`src/rtl/alarm_control_unit.sv`:
```
// Alarm clock controller: time/day/alarm set modes, alarm trigger, ring with snooze and auto-stop.
// All outputs registered; strobes appear one Clk after the button edge or Tick that causes them.
module alarm_control_unit #(
  parameter int NUM_ALARMS    = 2,
  parameter int SNOOZE_TICKS  = 5,
  parameter int RING_TICKS    = 60,
  parameter int MAX_SNOOZE    = 3,
  parameter int TIMEOUT_TICKS = 30,
  localparam int AW = (NUM_ALARMS > 1) ? $clog2(NUM_ALARMS) : 1
) (
  input  logic                  Clk,
  input  logic                  Reset,
  input  logic                  Next,
  input  logic                  Up,
  input  logic                  SetTime,
  input  logic                  SetDay,
  input  logic                  SetAlarm,
  input  logic                  Snooze,
  input  logic                  Stop,
  input  logic                  Tick,
  input  logic [NUM_ALARMS-1:0] Match,
  output logic                  INCR,
  output logic                  LD_DAY_TIME,
  output logic                  Load,
  output logic                  Clear_St,
  output logic [1:0]            Field,
  output logic [AW-1:0]         AlarmSel,
  output logic [NUM_ALARMS-1:0] AlarmEn,
  output logic                  Ring,
  output logic                  Busy
);

  localparam int TMAX_A = (RING_TICKS > TIMEOUT_TICKS) ? RING_TICKS : TIMEOUT_TICKS;
  localparam int TMAX   = (TMAX_A > SNOOZE_TICKS) ? TMAX_A : SNOOZE_TICKS;
  localparam int CW     = $clog2(TMAX + 2);
  localparam int SW     = $clog2(MAX_SNOOZE + 2);

  localparam int B_NEXT = 0, B_UP = 1, B_SETTIME = 2, B_SETDAY = 3,
                 B_SETALARM = 4, B_SNOOZE = 5, B_STOP = 6;

  localparam logic [1:0] F_NONE = 2'b00, F_HOUR = 2'b01, F_MIN = 2'b10, F_DAY = 2'b11;

  typedef enum logic [3:0] {
    S_IDLE, S_T_HR, S_T_MIN, S_DAY, S_A_SEL, S_A_HR, S_A_MIN, S_RING, S_SNOOZE
  } state_t;

  state_t                state_q, state_d;
  logic [6:0]            btn_prev_q, btn_prev_d;
  logic                  armed_q, armed_d;
  logic [CW-1:0]         tmr_q, tmr_d;
  logic [SW-1:0]         snz_q, snz_d;
  logic [AW-1:0]         sel_q, sel_d;
  logic [NUM_ALARMS-1:0] en_q, en_d;
  logic                  incr_q, incr_d, ld_q, ld_d, load_q, load_d, clr_q, clr_d;
  logic [1:0]            field_q, field_d;
  logic                  ring_q, ring_d, busy_q, busy_d;

  logic [6:0]            btn, btn_rise;
  logic                  any_rise, is_set, tmr_expire;
  logic [CW-1:0]         tmr_dec;
  logic [NUM_ALARMS-1:0] hit;
  logic [AW-1:0]         trig_sel;

  assign btn = {Stop, Snooze, SetAlarm, SetDay, SetTime, Up, Next};
  // The first cycle after reset only samples buttons, so a button held through release is not an edge.
  assign btn_rise   = armed_q ? (btn & ~btn_prev_q) : 7'd0;
  assign any_rise   = |btn_rise;
  assign tmr_dec    = (tmr_q != '0) ? tmr_q - CW'(1) : '0;
  assign tmr_expire = Tick && (tmr_q <= CW'(1));
  assign hit        = Match & en_q;
  assign is_set     = (state_q == S_T_HR) || (state_q == S_T_MIN) || (state_q == S_DAY) ||
                      (state_q == S_A_SEL) || (state_q == S_A_HR) || (state_q == S_A_MIN);

  always_comb begin
    trig_sel = '0;
    for (int i = NUM_ALARMS - 1; i >= 0; i--) begin
      if (hit[i]) trig_sel = AW'(i);
    end
  end

  always_comb begin
    state_d    = state_q;
    tmr_d      = tmr_q;
    snz_d      = snz_q;
    sel_d      = sel_q;
    en_d       = en_q;
    incr_d     = 1'b0;
    ld_d       = 1'b0;
    load_d     = 1'b0;
    clr_d      = 1'b0;
    btn_prev_d = btn;
    armed_d    = 1'b1;

    // Set-mode inactivity timeout; per-state button handling below overrides it.
    if (is_set) begin
      if (any_rise) begin
        tmr_d = CW'(TIMEOUT_TICKS);
      end else if (Tick) begin
        tmr_d = tmr_dec;
        if (tmr_expire) state_d = S_IDLE;
      end
    end

    unique case (state_q)
      S_IDLE: begin
        if (btn_rise[B_SETTIME]) begin
          state_d = S_T_HR;
          tmr_d   = CW'(TIMEOUT_TICKS);
        end else if (btn_rise[B_SETDAY]) begin
          state_d = S_DAY;
          tmr_d   = CW'(TIMEOUT_TICKS);
        end else if (btn_rise[B_SETALARM]) begin
          state_d = S_A_SEL;
          sel_d   = '0;
          tmr_d   = CW'(TIMEOUT_TICKS);
        end else if (Tick && (|hit)) begin
          state_d = S_RING;
          sel_d   = trig_sel;
          tmr_d   = CW'(RING_TICKS);
        end
      end
      S_T_HR: begin
        if (btn_rise[B_NEXT])    state_d = S_T_MIN;
        else if (btn_rise[B_UP]) incr_d = 1'b1;
      end
      S_T_MIN, S_DAY: begin
        if (btn_rise[B_NEXT]) begin
          state_d = S_IDLE;
          ld_d    = 1'b1;
        end else if (btn_rise[B_UP]) begin
          incr_d = 1'b1;
        end
      end
      S_A_SEL: begin
        if (btn_rise[B_NEXT]) begin
          state_d = S_A_HR;
        end else if (btn_rise[B_SETALARM]) begin
          en_d[sel_q] = 1'b0;
          state_d     = S_IDLE;
        end else if (btn_rise[B_UP]) begin
          sel_d = (sel_q == AW'(NUM_ALARMS - 1)) ? '0 : sel_q + AW'(1);
        end
      end
      S_A_HR: begin
        if (btn_rise[B_NEXT])    state_d = S_A_MIN;
        else if (btn_rise[B_UP]) incr_d = 1'b1;
      end
      S_A_MIN: begin
        if (btn_rise[B_NEXT]) begin
          state_d     = S_IDLE;
          load_d      = 1'b1;
          en_d[sel_q] = 1'b1;
        end else if (btn_rise[B_UP]) begin
          incr_d = 1'b1;
        end
      end
      S_RING: begin
        if (btn_rise[B_STOP]) begin
          state_d = S_IDLE;
          clr_d   = 1'b1;
        end else if (btn_rise[B_SNOOZE] && (snz_q < SW'(MAX_SNOOZE))) begin
          state_d = S_SNOOZE;
          snz_d   = snz_q + SW'(1);
          tmr_d   = CW'(SNOOZE_TICKS);
        end else if (Tick) begin
          tmr_d = tmr_dec;
          if (tmr_expire) begin
            state_d = S_IDLE;
            clr_d   = 1'b1;
          end
        end
      end
      S_SNOOZE: begin
        if (btn_rise[B_STOP]) begin
          state_d = S_IDLE;
          clr_d   = 1'b1;
        end else if (Tick) begin
          tmr_d = tmr_dec;
          if (tmr_expire) begin
            state_d = S_RING;
            tmr_d   = CW'(RING_TICKS);
          end
        end
      end
      default: state_d = S_IDLE;
    endcase

    if (state_d == S_IDLE) begin
      snz_d = '0;
      tmr_d = '0;
    end

    unique case (state_d)
      S_T_HR, S_A_HR:  field_d = F_HOUR;
      S_T_MIN, S_A_MIN: field_d = F_MIN;
      S_DAY:           field_d = F_DAY;
      default:         field_d = F_NONE;
    endcase
    ring_d = (state_d == S_RING);
    busy_d = (state_d != S_IDLE);
  end

  always_ff @(posedge Clk or negedge Reset) begin
    if (!Reset) begin
      state_q    <= S_IDLE;
      btn_prev_q <= '0;
      armed_q    <= 1'b0;
      tmr_q      <= '0;
      snz_q      <= '0;
      sel_q      <= '0;
      en_q       <= '0;
      incr_q     <= 1'b0;
      ld_q       <= 1'b0;
      load_q     <= 1'b0;
      clr_q      <= 1'b0;
      field_q    <= F_NONE;
      ring_q     <= 1'b0;
      busy_q     <= 1'b0;
    end else begin
      state_q    <= state_d;
      btn_prev_q <= btn_prev_d;
      armed_q    <= armed_d;
      tmr_q      <= tmr_d;
      snz_q      <= snz_d;
      sel_q      <= sel_d;
      en_q       <= en_d;
      incr_q     <= incr_d;
      ld_q       <= ld_d;
      load_q     <= load_d;
      clr_q      <= clr_d;
      field_q    <= field_d;
      ring_q     <= ring_d;
      busy_q     <= busy_d;
    end
  end

  assign INCR        = incr_q;
  assign LD_DAY_TIME = ld_q;
  assign Load        = load_q;
  assign Clear_St    = clr_q;
  assign Field       = field_q;
  assign AlarmSel    = sel_q;
  assign AlarmEn     = en_q;
  assign Ring        = ring_q;
  assign Busy        = busy_q;

endmodule
```
`config.mk`:
```
export PLATFORM = ihp-sg13g2
export DESIGN_NAME = alarm_control_unit
export DESIGN_NICKNAME = d
export VERILOG_FILES = /design/src/rtl/alarm_control_unit.sv
export SDC_FILE = /design/constraint.sdc
export NUM_CORES = 1
export LEC_CHECK = 0
export ABC_AREA = 1
export BUFFER_PORTS_ARGS = -buffer_cell sg13g2_buf_2
export CORE_MARGIN = 20
export CORE_UTILIZATION = 30
export CTS_CLUSTER_DIAMETER = 60
export DETAILED_ROUTE_END_ITERATION = 16
export PLACE_DENSITY_LB_ADDON = 0.05
export SYNTH_ARGS = -nofsm -noshare
export SYNTH_HDL_FRONTEND = slang
export SYNTH_SLANG_ARGS = --single-unit
export TNS_END_PERCENT = 5
```
`constraint.sdc`:
```
create_clock -name Clk -period 2.2 [get_ports Clk]
set_input_delay 0.22 -clock Clk [delete_from_list [all_inputs] [get_ports Clk]]
set_output_delay 0.22 -clock Clk [all_outputs]
set_load 0.05 [all_outputs]
```
==> results.sh, run 1 <==
export IMPL_cts_setup_buffers=0
export IMPL_reg2reg_to="tmr_q[5]"
export IMPL_core_um2=10800
export IMPL_synth_nets=268
export IMPL_cts_sinks=32
export IMPL_hold_viol_final=0
export IMPL_grt_pass1_wl_um=11000
export IMPL_die_h_um=146
export IMPL_powerDensity_nw_per_um2=519
export IMPL_rows=27
export IMPL_yosys_area_share_simple=0.346
export IMPL_fin_nets=306
export IMPL_root_buffer="buf_4"
export IMPL_critical_path_startpoint_type="flip-flop"
export IMPL_initial_core_util=0.314
export IMPL_cp_data_arrival_time_ns=1.84
export IMPL_synth_comb_area_leader="simple AND/OR/NAND/NOR gates"
export IMPL_rsz0062_at_grt="no"
export IMPL_final_antenna_net_count=0
export IMPL_antennaDiodeCount=0
export IMPL_finalWorstPathRequiredPeriod_ns=1.74
export IMPL_crit_start="armed_q"
export IMPL_cp_max_fo=8
export IMPL_drive_gt1_frac=0.130
export IMPL_hold_slack_ns=0.0874
export IMPL_max_slew_margin=0.877
export IMPL_tightest_slew_ns=0.309
export IMPL_leakage_nw=446
export IMPL_cts_resized=0
export IMPL_period_share=0.789
export IMPL_wl_per_cell_um=23.0
export IMPL_synthMuxAreaShare=0
export IMPL_areaGrowthSynthToFinish_pct=10.8
export IMPL_path_class="flip-flop to flip-flop"
export IMPL_clk_pin_slew_ns=0.04
export IMPL_dr_pass1_iters=4
export IMPL_ys_types=24
export IMPL_grt_use_total=0.0469
export IMPL_placed_cells=283
export IMPL_status="finished clean"
export IMPL_r2r_slack_ns=0.46
export IMPL_viasPerCell=5.71
export IMPL_port_buffers=22
export IMPL_r2r_start="armed_q"
export IMPL_r2r_cells=11
export IMPL_grt_pass1_vias=1793
export IMPL_metal2Wirelength_um=3450
export IMPL_yosysSeqAreaShare=0.464
export IMPL_synth_top_area_frac=0.464
export IMPL_holdBufCountCts=0
export IMPL_wl_metal3_um=3200
export IMPL_ys_top_cells_by_area="dfrbpq_1 (46%), nand2_1 (11%), nor2_1 (8.4%)"
export IMPL_slew_viol_final=0
export IMPL_h_tree_depth=3
export IMPL_yosys_area_top_type="dfrbpq_1"
export IMPL_drtIter0Drc=75
export IMPL_cts_max_path_buffers=2
export IMPL_drv_fanout=0
export IMPL_cts_tree="done"
export IMPL_route_detailed_drc=0
export IMPL_ys_ff_latch=32
export IMPL_synth_xor_area_frac=0.00429
export IMPL_die_w_um=146
export IMPL_place_gp_congestion=0.474
export IMPL_die_area_um2=21400
export IMPL_syn_inst=256
export IMPL_dpl_hpwl_um=5440
export IMPL_setup_worst_path_end="tmr_q[5]"
export IMPL_layout_cells_non_filler=292
export IMPL_synth_compound_area_frac=0.121
export IMPL_cap_violations=0
export IMPL_required_ns=2.31
export IMPL_grt_max_degree=9
export IMPL_tapCellCount=0
export IMPL_routed_via_count=1668
export IMPL_routed_wirelength_um=6720
export IMPL_setup_violations=0
export IMPL_numCtsBuffers=9
export IMPL_fin_skew_ns=0.00769
export IMPL_max_freq_ghz=0.576
export IMPL_antenna_found_initial=0
export IMPL_syn_area_um2=3380
export IMPL_ys_warn_count=1
export IMPL_hp_class="input port to flip-flop"
export IMPL_avgSynthCellArea_um2=13.2
export IMPL_grt_overflow=0
export IMPL_metal4_wirelength_um=57
export IMPL_vdd_drop_max_mv=2.82
export IMPL_io_pins=23
export IMPL_setup_tns_ns=0
export IMPL_insertion_delay_ns=0.23
export IMPL_endpoint_kind="flip-flop"
[sequential cells by signal, summed over array words and instances (netlist names)]
register and flops:
snz_q 3, Field 2, Load 1, LD_DAY_TIME 1
Clear_St 1, AlarmSel 1, btn_prev_q 7, state_q 4
Busy 1, INCR 1, Ring 1, armed_q 1
tmr_q 6, AlarmEn 2
[stage by stage]
stage | power [W] | worst slack, ns | util | instance area (um2)
floorplan | 0.00148 | 0.904 | - | 3380
global placement | 0.00169 | 0.361 | 0.336 | 3620
detailed placement | 0.00167 | 0.412 | 0.336 | 3620
CTS | 0.00196 | 0.423 | 0.348 | 3750
global route | 0.00208 | 0.183 | 0.348 | 3750
finish | 0.00194 | 0.465 | 0.348 | 3750
[critical path, cell delays in order, from the launching register on]
cell	delay, ns
dfrbpq_1	0.23
nand3_1	0.16
nand3_1	0.20
nor2_2	0.13
nand3_1	0.17
nand2_1	0.08
nor2_1	0.04
nor3_1	0.14
nand2_2	0.13
nor2_2	0.10
buf_1	0.17
nor2b_1	0.06
[cell usage in the layout (no fill, tap or decap), drive strengths merged, types with 3 or more instances in the layout]
cell    instances
nor2b          14
nand2          55
inv            39
a21oi          14
dfrbpq         32
nor3            5
o21ai          14
nand3          18
a22oi           3
nor2           41
a21o            8
buf            36
[synth_stat cells (all sizes together)]
| library cell | instances |
|---|---|
| inv | 39 |
| o21ai | 14 |
| nor4 | 2 |
| nor2b | 14 |
| nand3 | 18 |
| nor2 | 41 |
| xnor2 | 1 |
| a21oi | 14 |
| nand3b | 2 |
| a221oi | 1 |
| and3 | 1 |
| a22oi | 3 |
| tiehi | 1 |
| and2 | 2 |
| dfrbpq | 32 |
| nor3 | 5 |
| nand2 | 55 |
| a21o | 8 |
| nand4 | 2 |
| nand2b | 1 |
[layer usage]
layer / track usage / vias to the layer above / share of wire
Metal5: 0 / - / 0
Metal4: 0 / 0 / 0.0085
Metal3: 0.0787 / 17 / 0.48
Metal2: 0.113 / 732 / 0.51
Metal1: - / 919 / -
[worst min-delay path by stage]
stage | from | endpoint | slack, ns | depth (start not counted)
floorplan | Next | btn_prev_q[0] | 0.25 | 0
global placement | snz_q[2] | snz_q[2] | 0.27 | 1
detailed placement | snz_q[2] | snz_q[2] | 0.27 | 1
CTS | Next | btn_prev_q[0] | 0.07 | 1
global route | Next | btn_prev_q[0] | 0.05 | 1
finish | Snooze | btn_prev_q[5] | 0.09 | 1
[power breakdown]
part	internal (W)	switching, W	total, W
Combinational	0.000223	0.000440	0.000663
Clock	0.000149	0.000140	0.000289
Sequential	0.000939	0.0000532	0.000992
[final cells by class]
type	instances	area, um2
fillers	737	7030
tie cells	1	7.26
flip-flops and latches	32	1570
multi-input cells	184	1590
repair buffers	27	236
inverters	39	212
clock buffers	9	131
[kinds of logic (layout without fill, tap and decap cells)]
group	count (synthesis)	in the layout
AOI/OAI and AO/OA	40	40
and+or+nand+nor	143	143
DFF	32	32
buffers and inverters	39	75
xor gates and xnor gates	1	1
other	1	1
(Power assumes the default switching activity.)
==> run 2: changes to the inputs <==
Clock period 2.2 ns to 1.6 ns, I/O delays scaled along.
==> results.sh, run 2 (synthesis results as in run 1) <==
export IMPL_final_antenna_net_count=0
export IMPL_drtIter0Drc=88
export IMPL_largest_reg_flops=7
export IMPL_grt_use_total=0.0476
export IMPL_required_ns=1.71
export IMPL_routed_wirelength_um=7010
export IMPL_max_freq_ghz=0.681
export IMPL_insertion_delay_ns=0.23
export IMPL_routed_via_count=1851
export IMPL_multiInputGateArea_um2=1630
export IMPL_antenna_found_initial=0
export IMPL_final_common_cell="nand2_1"
export IMPL_hold_slack_ns=0.155
export IMPL_path_class="flip-flop to flip-flop"
export IMPL_intPower_w=0.00193
export IMPL_grt_overflow=0
export IMPL_drv_fanout=0
export IMPL_grt_pass1_wl_um=11200
export IMPL_layout_cells_non_filler=330
export IMPL_antennaDiodeCount=0
export IMPL_grt_max_degree=9
export IMPL_powerDensity_nw_per_um2=688
export IMPL_die_area_um2=21400
export IMPL_slew_viol_final=0
export IMPL_clk_pin_slew_ns=0.04
export IMPL_cts_tree="done"
export IMPL_seqPwrFrac=0.477
export IMPL_dpl_hpwl_um=5680
export IMPL_die_w_um=146
export IMPL_numCtsBuffers=9
export IMPL_rows=27
export IMPL_largestRegisters="btn_prev_q (7), tmr_q (6), state_q (4)"
export IMPL_fin_skew_ns=0.00746
export IMPL_fin_nets=344
export IMPL_port_buffers=22
export IMPL_leakage_nw=426
export IMPL_viasPerCell=5.61
export IMPL_setup_violations=0
export IMPL_status="finished clean"
export IMPL_p_sw_w=0.000919
export IMPL_regMostFlops="btn_prev_q"
export IMPL_io_pins=23
export IMPL_period_share=0.917
export IMPL_cts_sinks=32
export IMPL_endpoint_kind="flip-flop"
export IMPL_h_tree_depth=3
export IMPL_wl_per_cell_um=21.2
export IMPL_dr_pass1_iters=4
export IMPL_tightest_slew_ns=0.251
export IMPL_cts_max_path_buffers=2
export IMPL_route_detailed_drc=0
export IMPL_place_gp_congestion=0.479
export IMPL_cp_data_arrival_time_ns=1.58
export IMPL_hold_viol_final=0
export IMPL_final_cell_mix="nand2_1 (51), inv_1 (39), nor2_1 (35)"
export IMPL_die_h_um=146
export IMPL_switching_share=0.323
export IMPL_max_slew_margin=0.900
export IMPL_critical_path_startpoint_type="flip-flop"
export IMPL_initial_core_util=0.314
export IMPL_grt_pass1_vias=1896
export IMPL_nFillCells=730
export IMPL_finalWorstPathRequiredPeriod_ns=1.47
export IMPL_cp_max_fo=7
export IMPL_vdd_drop_max_mv=4.49
export IMPL_r2r_cells=13
export IMPL_core_um2=10800
export IMPL_clockPowerShare=0.137
export IMPL_placed_cells=309
export IMPL_seq_area_um2=1570
export IMPL_cap_violations=0
export IMPL_combPwrFrac=0.385
export IMPL_setup_tns_ns=0
export IMPL_tapCellCount=0
export IMPL_r2r_slack_ns=0.13
export IMPL_drive_gt1_frac=0.148
export IMPL_areaGrowthSynthToFinish_pct=22.4
export IMPL_hp_class="input port to async pin"
export IMPL_root_buffer="buf_4"
[run 2: changes by cell type in the layout (fill, tap and decap cells not counted), sizes merged]
cell | before | now
dlygate4sd3 | 0 | 7
buf | 36 | 67
[run 2: repair_timing]
action,in CTS,in global routing
hold buffers,0,7
setup buffers,0,5
gates resized for setup,0,10
endpoints found under the setup margin,0,10
endpoints found under the hold margin,0,7
[run 2: area by class of cell]
type	count	share of cell area
Tie cell	1	0.00175
Multi-Input combinational cell	184	0.393
Sequential cell	32	0.379
Inverter	39	0.0513
Timing Repair Buffer	65	0.143
Clock buffer	9	0.0316
[run 2: worst paths after layout]
check                          from       end
max reg2reg                tmr_q[5]  tmr_q[2]
max                        tmr_q[5]  tmr_q[2]
min reg2reg                snz_q[2]  snz_q[2]
max in group asynchronous     Reset  Field[0]
min                           Reset   armed_q
min in group Clk           Match[1]  AlarmSel
[run 2: metal layers]
| metal | part of all wire | wire (um) | vias up | track usage |
|---|---|---|---|---|
| Metal5 | 0.0039 | 27 | - | 0 |
| Metal4 | 0.026 | 182 | 5 | 0 |
| Metal3 | 0.46 | 3240 | 40 | 0.0815 |
| Metal2 | 0.51 | 3550 | 811 | 0.113 |
| Metal1 | - | - | 995 | - |
[run 2: stage by stage]
step	worst slack (ns)	area [um2]	util	total power, W
global route	-0.00494	4140	0.384	0.00304
floorplan	0.304	3380	-	0.00203
detailed placement	0.0790	3820	0.355	0.00242
finish	0.133	4140	0.384	0.00285
CTS	0.0693	3950	0.367	0.00282
global placement	0.0818	3820	0.355	0.00243
[run 2: critical path: stages (launching register included)]
cell      delay [ns]
dfrbpq_1        0.20
inv_1           0.05
nand3_1         0.09
nor3_2          0.13
buf_1           0.10
nand3_1         0.14
buf_1           0.11
nand3_1         0.05
nand2_2         0.06
nor2_2          0.06
nand3_1         0.10
nor2_2          0.13
buf_8           0.11
nor2b_1         0.03
[run 2: power by group through the flow]
| stage | Combinational (W) | Sequential (W) | Clock, W |
|---|---|---|---|
| after global routing | 0.00122 | 0.00137 | 0.000450 |
| after global placement | 0.00106 | 0.00137 | 0 |
| after floorplan | 0.000589 | 0.00145 | 0 |
| after detailed placement | 0.00105 | 0.00137 | 0 |
| final | 0.00110 | 0.00136 | 0.000391 |
| after CTS | 0.00105 | 0.00136 | 0.000414 |
